<file path="config.mk">
export PLATFORM = ihp-sg13g2
export DESIGN_NAME = npu_buf_arbiter_flat
export DESIGN_NICKNAME = d
export VERILOG_FILES = /design/src/rtl/npu_buf_arbiter_if.sv /design/src/rtl/npu_buf_arbiter.sv /design/src/flat_wrapper.sv
export SDC_FILE = /design/constraint.sdc
export NUM_CORES = 1
export LEC_CHECK = 0
export BUFFER_PORTS_ARGS = -buffer_cell sg13g2_buf_2
export CORE_AREA = 18 18 283 286
export DETAILED_ROUTE_END_ITERATION = 8
export DIE_AREA = 0 0 301 304
export HOLD_SLACK_MARGIN = 0.15
export PLACE_DENSITY = 0.43
export SLEW_MARGIN = 10
export SYNTH_ARGS = -nofsm -noshare
export SYNTH_HDL_FRONTEND = slang
export SYNTH_SLANG_ARGS = --single-unit
</file>
<file path="constraint.sdc">
create_clock -name clk -period 1.2 [get_ports clk]
set_input_delay 0.24 -clock clk [delete_from_list [all_inputs] [get_ports clk]]
set_output_delay 0.24 -clock clk [all_outputs]
set_load 0.02 [all_outputs]
</file>
<file path="src/rtl/npu_buf_arbiter_if.sv">
// Requester/SRAM bus bundle for the activation buffer arbiter.
// master = requesters plus SRAM model side; slave = arbiter side.
interface npu_buf_arbiter_if #(
  parameter int unsigned NUM_REQ = 3,
  parameter int unsigned ADDR_W  = 18,
  parameter int unsigned DATA_W  = 128,
  parameter int unsigned LEN_W   = 4
);
  logic [NUM_REQ-1:0]        req;
  logic [NUM_REQ-1:0]        req_we;
  logic [NUM_REQ*ADDR_W-1:0] req_addr;
  logic [NUM_REQ*DATA_W-1:0] req_wdata;
  logic [NUM_REQ*LEN_W-1:0]  req_len;
  logic [NUM_REQ-1:0]        req_ready;
  logic [NUM_REQ-1:0]        rvalid;
  logic [DATA_W-1:0]         rdata;
  logic                      mem_en;
  logic                      mem_we;
  logic [ADDR_W-1:0]         mem_addr;
  logic [DATA_W-1:0]         mem_wdata;
  logic [DATA_W-1:0]         mem_rdata;
  logic                      busy;
  logic [2:0]                owner;

  modport master (
    output req, req_we, req_addr, req_wdata, req_len, mem_rdata,
    input  req_ready, rvalid, rdata, mem_en, mem_we, mem_addr, mem_wdata, busy, owner
  );

  modport slave (
    input  req, req_we, req_addr, req_wdata, req_len, mem_rdata,
    output req_ready, rvalid, rdata, mem_en, mem_we, mem_addr, mem_wdata, busy, owner
  );
endinterface

</file>
<file path="src/rtl/npu_buf_arbiter.sv">
// Round-robin, burst-locked arbiter sharing the single-port activation buffer
// between the NPU controller, DMA and pooling unit, with tagged read return.
module npu_buf_arbiter #(
  parameter int unsigned NUM_REQ = 3,
  parameter int unsigned ADDR_W  = 18,
  parameter int unsigned DATA_W  = 128,
  parameter int unsigned LEN_W   = 4,
  parameter int unsigned RD_LAT  = 1
) (
  input  logic              clk,
  input  logic              rst_n,
  input  logic              flush,
  npu_buf_arbiter_if.slave  bus
);

  localparam int unsigned OWN_W = 3;

  typedef enum logic {IDLE = 1'b0, BURST = 1'b1} state_t;

  state_t               state_q, state_d;
  logic [OWN_W-1:0]     owner_q, owner_d;
  logic [OWN_W-1:0]     rr_q, rr_d;
  logic [LEN_W-1:0]     cnt_q, cnt_d;
  logic [OWN_W-1:0]     winner, pos;
  logic [OWN_W:0]       win_sum;
  logic                 found;
  logic [2*NUM_REQ-1:0] req_rot;
  logic [NUM_REQ-1:0]   own_oh;
  logic                 accept;
  logic                 sel_we;
  logic [ADDR_W-1:0]    sel_addr;
  logic [DATA_W-1:0]    sel_wdata;
  logic [LEN_W-1:0]     win_len;
  logic [RD_LAT-1:0]    tag_v_q;
  logic [OWN_W-1:0]     tag_id_q [RD_LAT];

  // Circular first-set search starting at rr_q
  always_comb begin
    req_rot = {bus.req, bus.req} >> rr_q;
    found   = 1'b0;
    pos     = '0;
    for (int unsigned k = 0; k < NUM_REQ; k++) begin
      if (!found && req_rot[k]) begin
        found = 1'b1;
        pos   = OWN_W'(k);
      end
    end
    win_sum = {1'b0, rr_q} + {1'b0, pos};
    winner  = (win_sum >= (OWN_W+1)'(NUM_REQ)) ? OWN_W'(win_sum - (OWN_W+1)'(NUM_REQ))
                                                : OWN_W'(win_sum);
  end

  // Owner beat selection and winner length lookup
  always_comb begin
    sel_we    = 1'b0;
    sel_addr  = '0;
    sel_wdata = '0;
    win_len   = '0;
    own_oh    = '0;
    for (int unsigned i = 0; i < NUM_REQ; i++) begin
      if (owner_q == OWN_W'(i)) begin
        own_oh[i] = 1'b1;
        sel_we    = bus.req_we[i];
        sel_addr  = bus.req_addr[i*ADDR_W +: ADDR_W];
        sel_wdata = bus.req_wdata[i*DATA_W +: DATA_W];
      end
      if (winner == OWN_W'(i)) begin
        win_len = bus.req_len[i*LEN_W +: LEN_W];
      end
    end
  end

  assign accept = (state_q == BURST) && !flush && |(bus.req & own_oh);

  always_comb begin
    state_d       = state_q;
    owner_d       = owner_q;
    rr_d          = rr_q;
    cnt_d         = cnt_q;
    bus.req_ready = '0;
    bus.mem_en    = 1'b0;
    bus.mem_we    = 1'b0;
    bus.mem_addr  = '0;
    bus.mem_wdata = '0;
    if (flush) begin
      state_d = IDLE;
      cnt_d   = '0;
    end else begin
      case (state_q)
        IDLE: begin
          if (|bus.req) begin
            owner_d = winner;
            cnt_d   = win_len;
            state_d = BURST;
          end
        end
        BURST: begin
          bus.req_ready = own_oh;
          if (accept) begin
            bus.mem_en    = 1'b1;
            bus.mem_we    = sel_we;
            bus.mem_addr  = sel_addr;
            bus.mem_wdata = sel_wdata;
            if (cnt_q == '0) begin
              state_d = IDLE;
              rr_d    = (owner_q == OWN_W'(NUM_REQ-1)) ? '0 : owner_q + 1'b1;
            end else begin
              cnt_d = cnt_q - 1'b1;
            end
          end
        end
        default: state_d = IDLE;
      endcase
    end
  end

  always_ff @(posedge clk or negedge rst_n) begin
    if (!rst_n) begin
      state_q <= IDLE;
      owner_q <= '0;
      rr_q    <= '0;
      cnt_q   <= '0;
    end else begin
      state_q <= state_d;
      owner_q <= owner_d;
      rr_q    <= rr_d;
      cnt_q   <= cnt_d;
    end
  end

  // Read tag pipeline: RD_LAT stages of {valid, owner}, wiped on flush
  always_ff @(posedge clk or negedge rst_n) begin
    if (!rst_n) begin
      tag_v_q <= '0;
      for (int unsigned i = 0; i < RD_LAT; i++) tag_id_q[i] <= '0;
    end else if (flush) begin
      tag_v_q <= '0;
      for (int unsigned i = 0; i < RD_LAT; i++) tag_id_q[i] <= '0;
    end else begin
      tag_v_q[0]  <= accept && !sel_we;
      tag_id_q[0] <= owner_q;
      for (int unsigned i = 1; i < RD_LAT; i++) begin
        tag_v_q[i]  <= tag_v_q[i-1];
        tag_id_q[i] <= tag_id_q[i-1];
      end
    end
  end

  always_comb begin
    bus.rvalid = '0;
    bus.rdata  = '0;
    if (tag_v_q[RD_LAT-1]) begin
      for (int unsigned i = 0; i < NUM_REQ; i++) begin
        bus.rvalid[i] = (tag_id_q[RD_LAT-1] == OWN_W'(i));
      end
      bus.rdata = bus.mem_rdata;
    end
  end

  assign bus.busy  = (state_q == BURST);
  assign bus.owner = owner_q;

endmodule

</file>
<file path="src/flat_wrapper.sv">
// flat-port wrapper written by rule: the top's interface ports become plain ports
module npu_buf_arbiter_flat 
#(
  parameter int unsigned NUM_REQ = 3,
  parameter int unsigned ADDR_W  = 18,
  parameter int unsigned DATA_W  = 128,
  parameter int unsigned LEN_W   = 4,
  parameter int unsigned RD_LAT  = 1
)
  (clk, rst_n, flush, bus_req, bus_req_we, bus_req_addr, bus_req_wdata, bus_req_len, bus_mem_rdata, bus_req_ready, bus_rvalid, bus_rdata, bus_mem_en, bus_mem_we, bus_mem_addr, bus_mem_wdata, bus_busy, bus_owner);
  npu_buf_arbiter_if #(.NUM_REQ(NUM_REQ), .ADDR_W(ADDR_W), .DATA_W(DATA_W), .LEN_W(LEN_W)) bus_i ();
  input  logic clk;
  input  logic rst_n;
  input  logic flush;
  input wire logic [$bits(bus_i.req)-1:0] bus_req;
  input wire logic [$bits(bus_i.req_we)-1:0] bus_req_we;
  input wire logic [$bits(bus_i.req_addr)-1:0] bus_req_addr;
  input wire logic [$bits(bus_i.req_wdata)-1:0] bus_req_wdata;
  input wire logic [$bits(bus_i.req_len)-1:0] bus_req_len;
  input wire logic [$bits(bus_i.mem_rdata)-1:0] bus_mem_rdata;
  output wire logic [$bits(bus_i.req_ready)-1:0] bus_req_ready;
  output wire logic [$bits(bus_i.rvalid)-1:0] bus_rvalid;
  output wire logic [$bits(bus_i.rdata)-1:0] bus_rdata;
  output wire logic [$bits(bus_i.mem_en)-1:0] bus_mem_en;
  output wire logic [$bits(bus_i.mem_we)-1:0] bus_mem_we;
  output wire logic [$bits(bus_i.mem_addr)-1:0] bus_mem_addr;
  output wire logic [$bits(bus_i.mem_wdata)-1:0] bus_mem_wdata;
  output wire logic [$bits(bus_i.busy)-1:0] bus_busy;
  output wire logic [$bits(bus_i.owner)-1:0] bus_owner;
  assign bus_i.req = bus_req;
  assign bus_i.req_we = bus_req_we;
  assign bus_i.req_addr = bus_req_addr;
  assign bus_i.req_wdata = bus_req_wdata;
  assign bus_i.req_len = bus_req_len;
  assign bus_i.mem_rdata = bus_mem_rdata;
  assign bus_req_ready = bus_i.req_ready;
  assign bus_rvalid = bus_i.rvalid;
  assign bus_rdata = bus_i.rdata;
  assign bus_mem_en = bus_i.mem_en;
  assign bus_mem_we = bus_i.mem_we;
  assign bus_mem_addr = bus_i.mem_addr;
  assign bus_mem_wdata = bus_i.mem_wdata;
  assign bus_busy = bus_i.busy;
  assign bus_owner = bus_i.owner;
  npu_buf_arbiter #(.NUM_REQ(NUM_REQ), .ADDR_W(ADDR_W), .DATA_W(DATA_W), .LEN_W(LEN_W), .RD_LAT(RD_LAT)) u_core (.clk(clk), .rst_n(rst_n), .flush(flush), .bus(bus_i));
endmodule
</file>
== Word-level counts from Yosys, hierarchy flattened ==
Index checks and enable logic that the tools add are counted.

* Bits in registers: 15
* Input bits: 587
* Output and inout bits: 286
* Word-level logic and storage cells: 91

* $add $sub $neg: 4
* $lt $le $gt $ge: 1
* Equal/unequal tests: 9
* Shift-type cells: 1
* Multiplexer cells: 49
* Bitwise operators: 3
* Reductions and logical operators: 18

{| class="wikitable"
|+ Operator list
! cell !! count
|-
| 128-bit two-way mux || 7
|-
| 18-bit two-way mux || 6
|-
| 4-bit two-way mux || 7
|-
| 3-bit two-way mux || 7
|-
| 1-bit two-way mux || 20
|-
| 3-bit by 1-bit equality test with 1-bit output, second input constant || 3
|-
| 3-bit by 2-bit equality test with 1-bit output, second input constant || 3
|-
| 3-bit logical NOT || 3
|-
| 4-bit case mux with 2 select lines || 1
|-
| 3-bit != test, second input constant || 2
|-
| 3-bit AND reduction || 2
|-
| 3-bit OR reduction || 2
|-
| 6-bit by 3-bit >> shifter with 3-bit output || 1
|-
| 1-bit logical AND || 5
|-
| 3-bit by 3-bit adder with 4-bit output || 1
|-
| 4-bit by 2-bit greater-or-equal comparator with 1-bit output, second input constant || 1
|-
| 1-bit logical NOT || 4
|-
| 4-bit logical NOT || 1
|-
| 4-bit AND reduction || 1
|-
| 4-bit by 1-bit subtractor with 4-bit output, second input constant || 1
|-
| 3-bit by 1-bit adder with 3-bit output, second input constant || 1
|-
| 3-bit AND || 1
|-
| 3-bit by 2-bit != test with 1-bit output, second input constant || 1
|-
| 3-bit by 2-bit subtractor with 3-bit output, second input constant || 1
|-
| other kinds (2) || 3
|}

== Logic depth before layout (Yosys ltp) ==
Gate-level depths: netlist (run 1).

* Depth after elaboration: 18
* Depth in mapped cells: 10
* Gate-level depth less buffers: 6

== Worst setup path after synthesis (run 1) ==
No wires, ideal clock.

* Path kind: reg2out
* Start point: register u_core.owner_q[0], in the netlist u_core.bus.owner[0]
* End point: output port bus_mem_wdata[100]
* Arrival time: 1206 ps
* Required time: 960 ps
* Setup slack: -246 ps
* Cell stages (with the launch flop): 11
* Path buffers: 6
* Cells stage by stage: dfrbpq_1 buf_8 nor2b_2 buf_8 a22oi_1 buf_4 or2_1 buf_4 buf_16 buf_8 nor2_1

* Longest elaborated chain between the ends: 8
* Elaborated cells between the ends (all ways): 15
* Classes of those cells: eq/ne: 2; mux: 9; bitwise: 1; reduce/logical: 3

{| class="wikitable"
|+ Ends and longest elaborated chain
! item !! line !! text
|-
| start: declaration || npu_buf_arbiter.sv:21 || <nowiki>logic [OWN_W-1:0] owner_q, owner_d;</nowiki>
|-
| start signal: assignment || npu_buf_arbiter.sv:125 || <nowiki>owner_q <= owner_d;</nowiki>
|-
| 3-bit by 1-bit equality test with 1-bit output, or another cell as far along || npu_buf_arbiter.sv:61 || <nowiki>if (owner_q == OWN_W'(i)) begin</nowiki>
|-
| 1-bit two-way mux || npu_buf_arbiter.sv:61 ||
|-
| 3-bit AND || npu_buf_arbiter.sv:73 || <nowiki>assign accept = (state_q == BURST) && !flush && |(bus.req & own_oh);</nowiki>
|-
| 3-bit OR reduction || npu_buf_arbiter.sv:73 ||
|-
| 1-bit logical AND || npu_buf_arbiter.sv:73 ||
|-
| 128-bit two-way mux * || npu_buf_arbiter.sv:99 || <nowiki>if (accept) begin</nowiki>
|-
| 128-bit two-way mux * || npu_buf_arbiter.sv:89 || <nowiki>case (state_q)</nowiki>
|-
| 128-bit two-way mux * || npu_buf_arbiter.sv:85 || <nowiki>if (flush) begin</nowiki>
|-
| end: declaration || flat_wrapper.sv:27 || <nowiki>output wire logic [$bits(bus_i.mem_wdata)-1:0] bus_mem_wdata;</nowiki>
|}

Every way passes the cells marked *; elsewhere a longest branch is shown, timed or not.

== Worst setup path after layout (run 1) ==
* Start point: register u_core.owner_q[1], in the netlist u_core.bus.owner[1]
* End point: output port bus_mem_addr[0]

* Longest elaborated chain between the ends: 8
* Elaborated cells between the ends (all ways): 15
* Classes of those cells: eq/ne: 2; mux: 9; bitwise: 1; reduce/logical: 3

{| class="wikitable"
|+ Ends and longest elaborated chain
! item !! line !! text
|-
| 3-bit by 1-bit equality test with 1-bit output, or another cell as far along || npu_buf_arbiter.sv:61 ||
|-
| 1-bit two-way mux || npu_buf_arbiter.sv:61 ||
|-
| 3-bit AND || npu_buf_arbiter.sv:73 ||
|-
| 3-bit OR reduction || npu_buf_arbiter.sv:73 ||
|-
| 1-bit logical AND || npu_buf_arbiter.sv:73 ||
|-
| 18-bit two-way mux * || npu_buf_arbiter.sv:99 ||
|-
| 18-bit two-way mux * || npu_buf_arbiter.sv:89 ||
|-
| 18-bit two-way mux * || npu_buf_arbiter.sv:85 ||
|-
| end: declaration || flat_wrapper.sv:26 || <nowiki>output wire logic [$bits(bus_i.mem_addr)-1:0] bus_mem_addr;</nowiki>
|}

Marked as above.

==> reports/metrics.cfg, run 1 <==
[pwr]
total_power_uw = 13210
leakage_uw = 3.168
p_sw_share_pct = 40.63
p_seq_share_pct = 7.7
p_clk_share_pct = 3.7
powerDensity_mw_per_mm2 = 556.8
irDropWorstVdd_mv = 12.77
comb_power_share_pct = 88.6
switchingPower_uw = 5368
internal_power_uw = 7841

[clock_tree]
clk_latency_ns = 0.14
cts_hold_buffers = 0
cts_tree = done
cts_buffers = 5
cts_sinks = 15
cts_max_path_buffers = 2
htreeDepth = 2
root_buffer = buf_8
clkTransAtPathRegs_ns = 0.02

[logic_synthesis]
seq_area_frac_synth_pct = 7.820
synth_nets = 1392
synth-simple-area-share_pct = 29.99
syn_area_per_cell_um2 = 11.68
ys_types = 29
ys_ff_latch = 15
synth_mux_area_share_pct = 28.77
synth_comb_area_leader = simple AND/OR/NAND/NOR gates
synth-compound-area-share_pct = 21.35
ys.warnings.count = 1
synth_xor_area_share_pct = 0.3089
syn_area_mm2 = 0.009402
synth_flop_cell = dfrbpq_1
syn-instance-count = 805

[die]
die_h_um = 304
die-width_um = 301
ioPinCount = 873
coreArea_mm2 = 0.06998
initial_core_util_pct = 13.44
die_area_mm2 = 0.09150
tap_cells = 0
core.rowCount = 70

[global_routing]
grt_usage_pct = 9.297
antenna_found_initial = 0
grt_pass1_wl_um = 93520
gr-total-overflow = 0
grt_pass1_vias = 10230
grt_max_degree = 9

[drt]
drt-wirelength-per-cell_um = 39.31
dr_total_vias = 10090
via_per_inst = 5.524
drtPass1Iterations = 5
dr.first_iter.drc_count = 609
drc_errors = 0
antenna_left = 0
drt-total-wl_um = 71780

[finish]
drive_above_1_share_pct = 65.72
regArea_um2 = 745.7
diodes = 0
layoutNonFillerInstCount = 1826
num-fill-cells = 4682
fin_nets = 2412
syn_to_final_growth_pct = 152.4
multi_input_area_mm2 = 0.008141

[timing]
timing_max_transition_violations_final = 0
setup-violations-final = 154
timing.final.crit_share_pct = 128.6
period_needed_ns = 1.543
relSlewSlack_pct = 91.22
holdWs_ns = 0.3137
grt_setup_unrepaired = yes
tightest_slew_ns = 0.2202
fanout_violations = 0
clock_skew_ns = 0.004044
max_freq_mhz = 648.0
hold_viol = 0
fin_ws_ns = -0.3431

[critical_path]
critical_path_class = flip-flop to output pin
worstPathArrival_ns = 1.30
r2r_slack_ns = -0.17
max_stage_delay_ns = 0.20
crit_path_frequent_cell = buf_16
crit_slowest_cell = dfrbpq_2
cp.required_ns = 0.96
cp-start-kind = flip-flop
path_cells = buf_1, nor2b_2, a22oi_1, or2_1, buf_8, buf_16, buf_16, buf_16, nor2_2, buf_8
path_max_fanout = 8
endpoint_kind = output pin

[worst_hold_path]
hp-class = input pin to flip-flop

[placement]
numPlacedInstances = 1790
gp_congestion = 0.6383
dp_hpwl_um = 63460
portBuffers = 872

[status]
status = finished, violations left
failed_checks = setup timing

[flow_run]
max_cap_violations = 0

final timing paths:
path / start / to / cells past startpoint
max: u_core.bus.owner[1] / bus_mem_addr[0] / 10
min: bus_req_len[5] / u_core.cnt_q[1] / 3
max reg2reg: u_core.bus.owner[1] / u_core.rr_q[2] / 12
min reg2reg: u_core.rr_q[1] / u_core.rr_q[1] / 2
max in group asynchronous: rst_n / u_core.cnt_q[3] / 2
min in group asynchronous: rst_n / u_core.rr_q[1] / 1
logic make-up after synthesis:
family | after synthesis
buf+inv | 109
mux | 149
simple gates | 343
flops | 15
xor+xnor | 2
compound gates | 187
Yosys cell counts, types with 2 or more instances:
library cell	count	area, µm²
a21o_1	2	25.40
a21oi_1	12	108.9
a221oi_1	6	87.09
a22oi_1	152	1649
and2_1	129	1170
buf_1	60	435.5
buf_2	15	136.1
buf_4	4	58.06
buf_8	15	353.8
dfrbpq_1	15	734.8
inv_1	14	76.20
mux2_1	149	2703
nand2_1	10	72.58
nand2b_1	9	81.65
nand3_1	9	81.65
nor2_1	163	1183
nor2_2	2	21.77
nor2b_1	6	54.43
nor3_1	8	72.58
o21ai_1	15	136.1
or2_1	2	18.14
sequential cells by signal, indices dropped and copies added, names as in the netlist:
register          count
u_core.tag_v_q        1
u_core.bus.busy       1
u_core.tag_id_q       3
u_core.rr_q           3
u_core.cnt_q          4
u_core.bus.owner      3
cells in the final DEF, fill, tap and decap left out, drive strengths merged, types with 2 or more instances in the layout:
master / n
a21o: 2
a21oi: 12
a221oi: 6
a22oi: 152
and2: 129
buf: 1115
dfrbpq: 15
inv: 15
mux2: 149
nand2: 10
nand2b: 9
nand3: 9
nor2: 165
nor2b: 7
nor3: 8
o21ai: 15
or2: 2
power groups by stage:
| stage | sequential (µW) | clock (µW) | combinational [µW] |
|---|---|---|---|
| after floorplan | 983 | 0 | 5250 |
| after global placement | 1010 | 0 | 9210 |
| after detailed placement | 1010 | 0 | 9170 |
| after CTS | 1010 | 497 | 10900 |
| after global routing | 1040 | 517 | 12400 |
| final | 1020 | 487 | 11700 |
worst max-delay path, delay by kind of cell, from the launching register on:
family / cells / cell delay, ns
flip-flops: 1 / 0.20
buffers and inverters: 6 / 0.54
AND/OR/NAND/NOR: 3 / 0.32
AO/OA/AOI/OAI: 1 / 0.11
what timing repair did:
item / 4_1_cts / 5_1_grt
resized for setup: 337 / 112
endpoints found under the setup margin: 244 / 229
setup buffers: 16 / 16
pin swaps: 87 / 44
cloned: 0 / 0
metal layers:
metal   routed length (µm)  vias up  GRT usage [%]
Metal1                   -     4918              -
Metal2               35860     4868          22.20
Metal3               33230      294          15.45
Metal4                2612        6         0.1196
Metal5                  75        -              0
stage by stage:
stage | setup TNS (ns) | cell area, µm² | setup slack [ns] | util [%]
after floorplan | -23.29 | 9680 | -0.1864 | -
after global placement | -35.33 | 18930 | -0.2741 | 27.04
after detailed placement | -38.88 | 18930 | -0.4307 | 27.05
after CTS | -46.64 | 22690 | -0.3478 | 32.43
after global routing | -57.66 | 23730 | -0.4427 | 33.91
final | -42.75 | 23730 | -0.3431 | 33.91
cell type report:
cell class	count	area share (%)
inverter	14	0.3900
multi-input combinational	681	34.31
clock inverter	1	0.02294
clock buffer	7	0.5582
sequential	15	3.143
timing repair buffer	1108	61.58
Power figures use the tool's default switching activity.
==> run 2: changes to the inputs <==
ABC_AREA = 0   (was unset)
BUFFER_PORTS_ARGS = -buffer_cell sg13g2_buf_1   (was -buffer_cell sg13g2_buf_2)
SKIP_CTS_REPAIR_TIMING = 1   (was unset)
==> reports/metrics.cfg, run 2 (synthesis gave the netlist of run 1 again) <==
[timing]
hold_viol = 0
clock_skew_ns = 0.002425
setup-violations-final = 221
timing_max_transition_violations_final = 0
fanout_violations = 0
period_needed_ns = 1.492
relSlewSlack_pct = 89.44
grt_setup_unrepaired = yes
setup_tns_ns = -37.90
fin_ws_ns = -0.2917
max_freq_mhz = 670.4
timing.final.crit_share_pct = 124.3
tightest_slew_ns = 0.2648

[finish]
diodes = 0
final_common_cell = buf_1
layoutNonFillerInstCount = 1806
top_register = u_core.cnt_q
regArea_um2 = 742.1
drive_above_1_share_pct = 22.15
num-fill-cells = 4984
multi_input_area_mm2 = 0.007965
largest_register_ffs = 4
fin_nets = 2392
layout_common_cells = 812 x buf_1, 153 x buf_2, 152 x a22oi_1
syn_to_final_growth_pct = 101.9

[drt]
dr.first_iter.drc_count = 634
antenna_left = 0
drc_errors = 0
dr_total_vias = 9974
via_per_inst = 5.523
drt-total-wl_um = 67690
drtPass1Iterations = 4
drt-wirelength-per-cell_um = 37.48

[critical_path]
endpoint_kind = output pin
crit_path_frequent_cell = buf_8
crit_slowest_cell = or2_2
cp-start-kind = flip-flop
worstRegToRegCells = 8
cp.required_ns = 0.96
critical_path_class = flip-flop to output pin
worstPathArrival_ns = 1.25
path_max_fanout = 8
path_cells = nand2b_1, nand2b_1, or2_2, buf_8, buf_16, buf_4, buf_8, nor2_2, buf_8
max_stage_delay_ns = 0.19

[clock_tree]
cts_sinks = 15
cts_max_path_buffers = 2
cts_tree = done
clk_latency_ns = 0.14
root_buffer = buf_8
htreeDepth = 2
clkTransAtPathRegs_ns = 0.02
cts_buffers = 5

[pwr]
powerDensity_mw_per_mm2 = 583.5
total_power_uw = 11080
irDropWorstVdd_mv = 17.40
leakage_uw = 3.305

[global_routing]
grt_usage_pct = 8.808
grt_pass1_vias = 9916
grt_pass1_wl_um = 88570
grt_max_degree = 9
gr-total-overflow = 0
antenna_found_initial = 0

[die]
initial_core_util_pct = 13.44
ioPinCount = 873
die-width_um = 301
core.rowCount = 70
die_area_mm2 = 0.09150
coreArea_mm2 = 0.06998
tap_cells = 0
die_h_um = 304

[status]
status = finished, violations left
failed_checks = setup timing

[placement]
dp_hpwl_um = 62030
portBuffers = 872
place_ws_ns = -0.3910
gp_congestion = 0.6438
numPlacedInstances = 1791

[worst_hold_path]
hp-class = input pin to flip-flop
holdPathStages = 3

[flow_run]
max_cap_violations = 0

==> run 2: changes by cell type in the layout (fill, tap and decap cells not counted), sizes merged <==
| cell | change |
|---|---|
| buf | -20 |
==> run 2: final timing paths <==
kind | startpoint | to | slack [ns]
worst min-delay path | bus_req_len[5] | u_core.cnt_q[1] | 0.31
worst max register to register | u_core.bus.owner[2] | u_core.rr_q[1] | 0.04
worst max-delay path | u_core.bus.owner[2] | bus_mem_wdata[66] | -0.29
max in group asynchronous | rst_n | u_core.tag_id_q[0] | 0.58
worst min register to register | u_core.cnt_q[3] | u_core.cnt_q[3] | 0.34
min in group asynchronous | rst_n | u_core.rr_q[2] | 0.49
==> run 2: final cells by class <==
cell class                 instances  area share, %
timing repair buffer            1088          52.93
sequential                        15          3.909
multi-input combinational        681          41.96
clock inverter                     1        0.02868
clock buffer                       7         0.6978
inverter                          14         0.4684
==> run 2: per-stage QoR <==
stage                     hold slack [ns]  instance area (µm²)  utilization [%]
final                              0.3144                18980            27.12
after global routing               0.3335                18980            27.12
after CTS                          0.3146                17380            24.83
after detailed placement           0.3378                17240            24.63
after global placement             0.3292                17230            24.62
after floorplan                    0.2971                 9680                -
==> run 2: metal layers <==
layer,vias up,track usage (%),routed length (µm),share of wire [%]
Metal3,320,14.47,31660,47
Metal5,-,0.04910,102,0.15
Metal4,4,0.1472,2678,4.0
Metal1,4861,-,-,-
Metal2,4789,21.14,33240,49
==> run 2: power by group <==
part	switching, µW	internal (µW)
Sequential	101	907
Clock	147	327
Combinational	4670	4920
==> run 2: critical path, delay by kind of cell (launching register included) <==
family                 cells  cell delay [ns]
AND/OR/NAND/NOR            4             0.50
flip-flops                 1             0.17
buffers and inverters      5             0.44
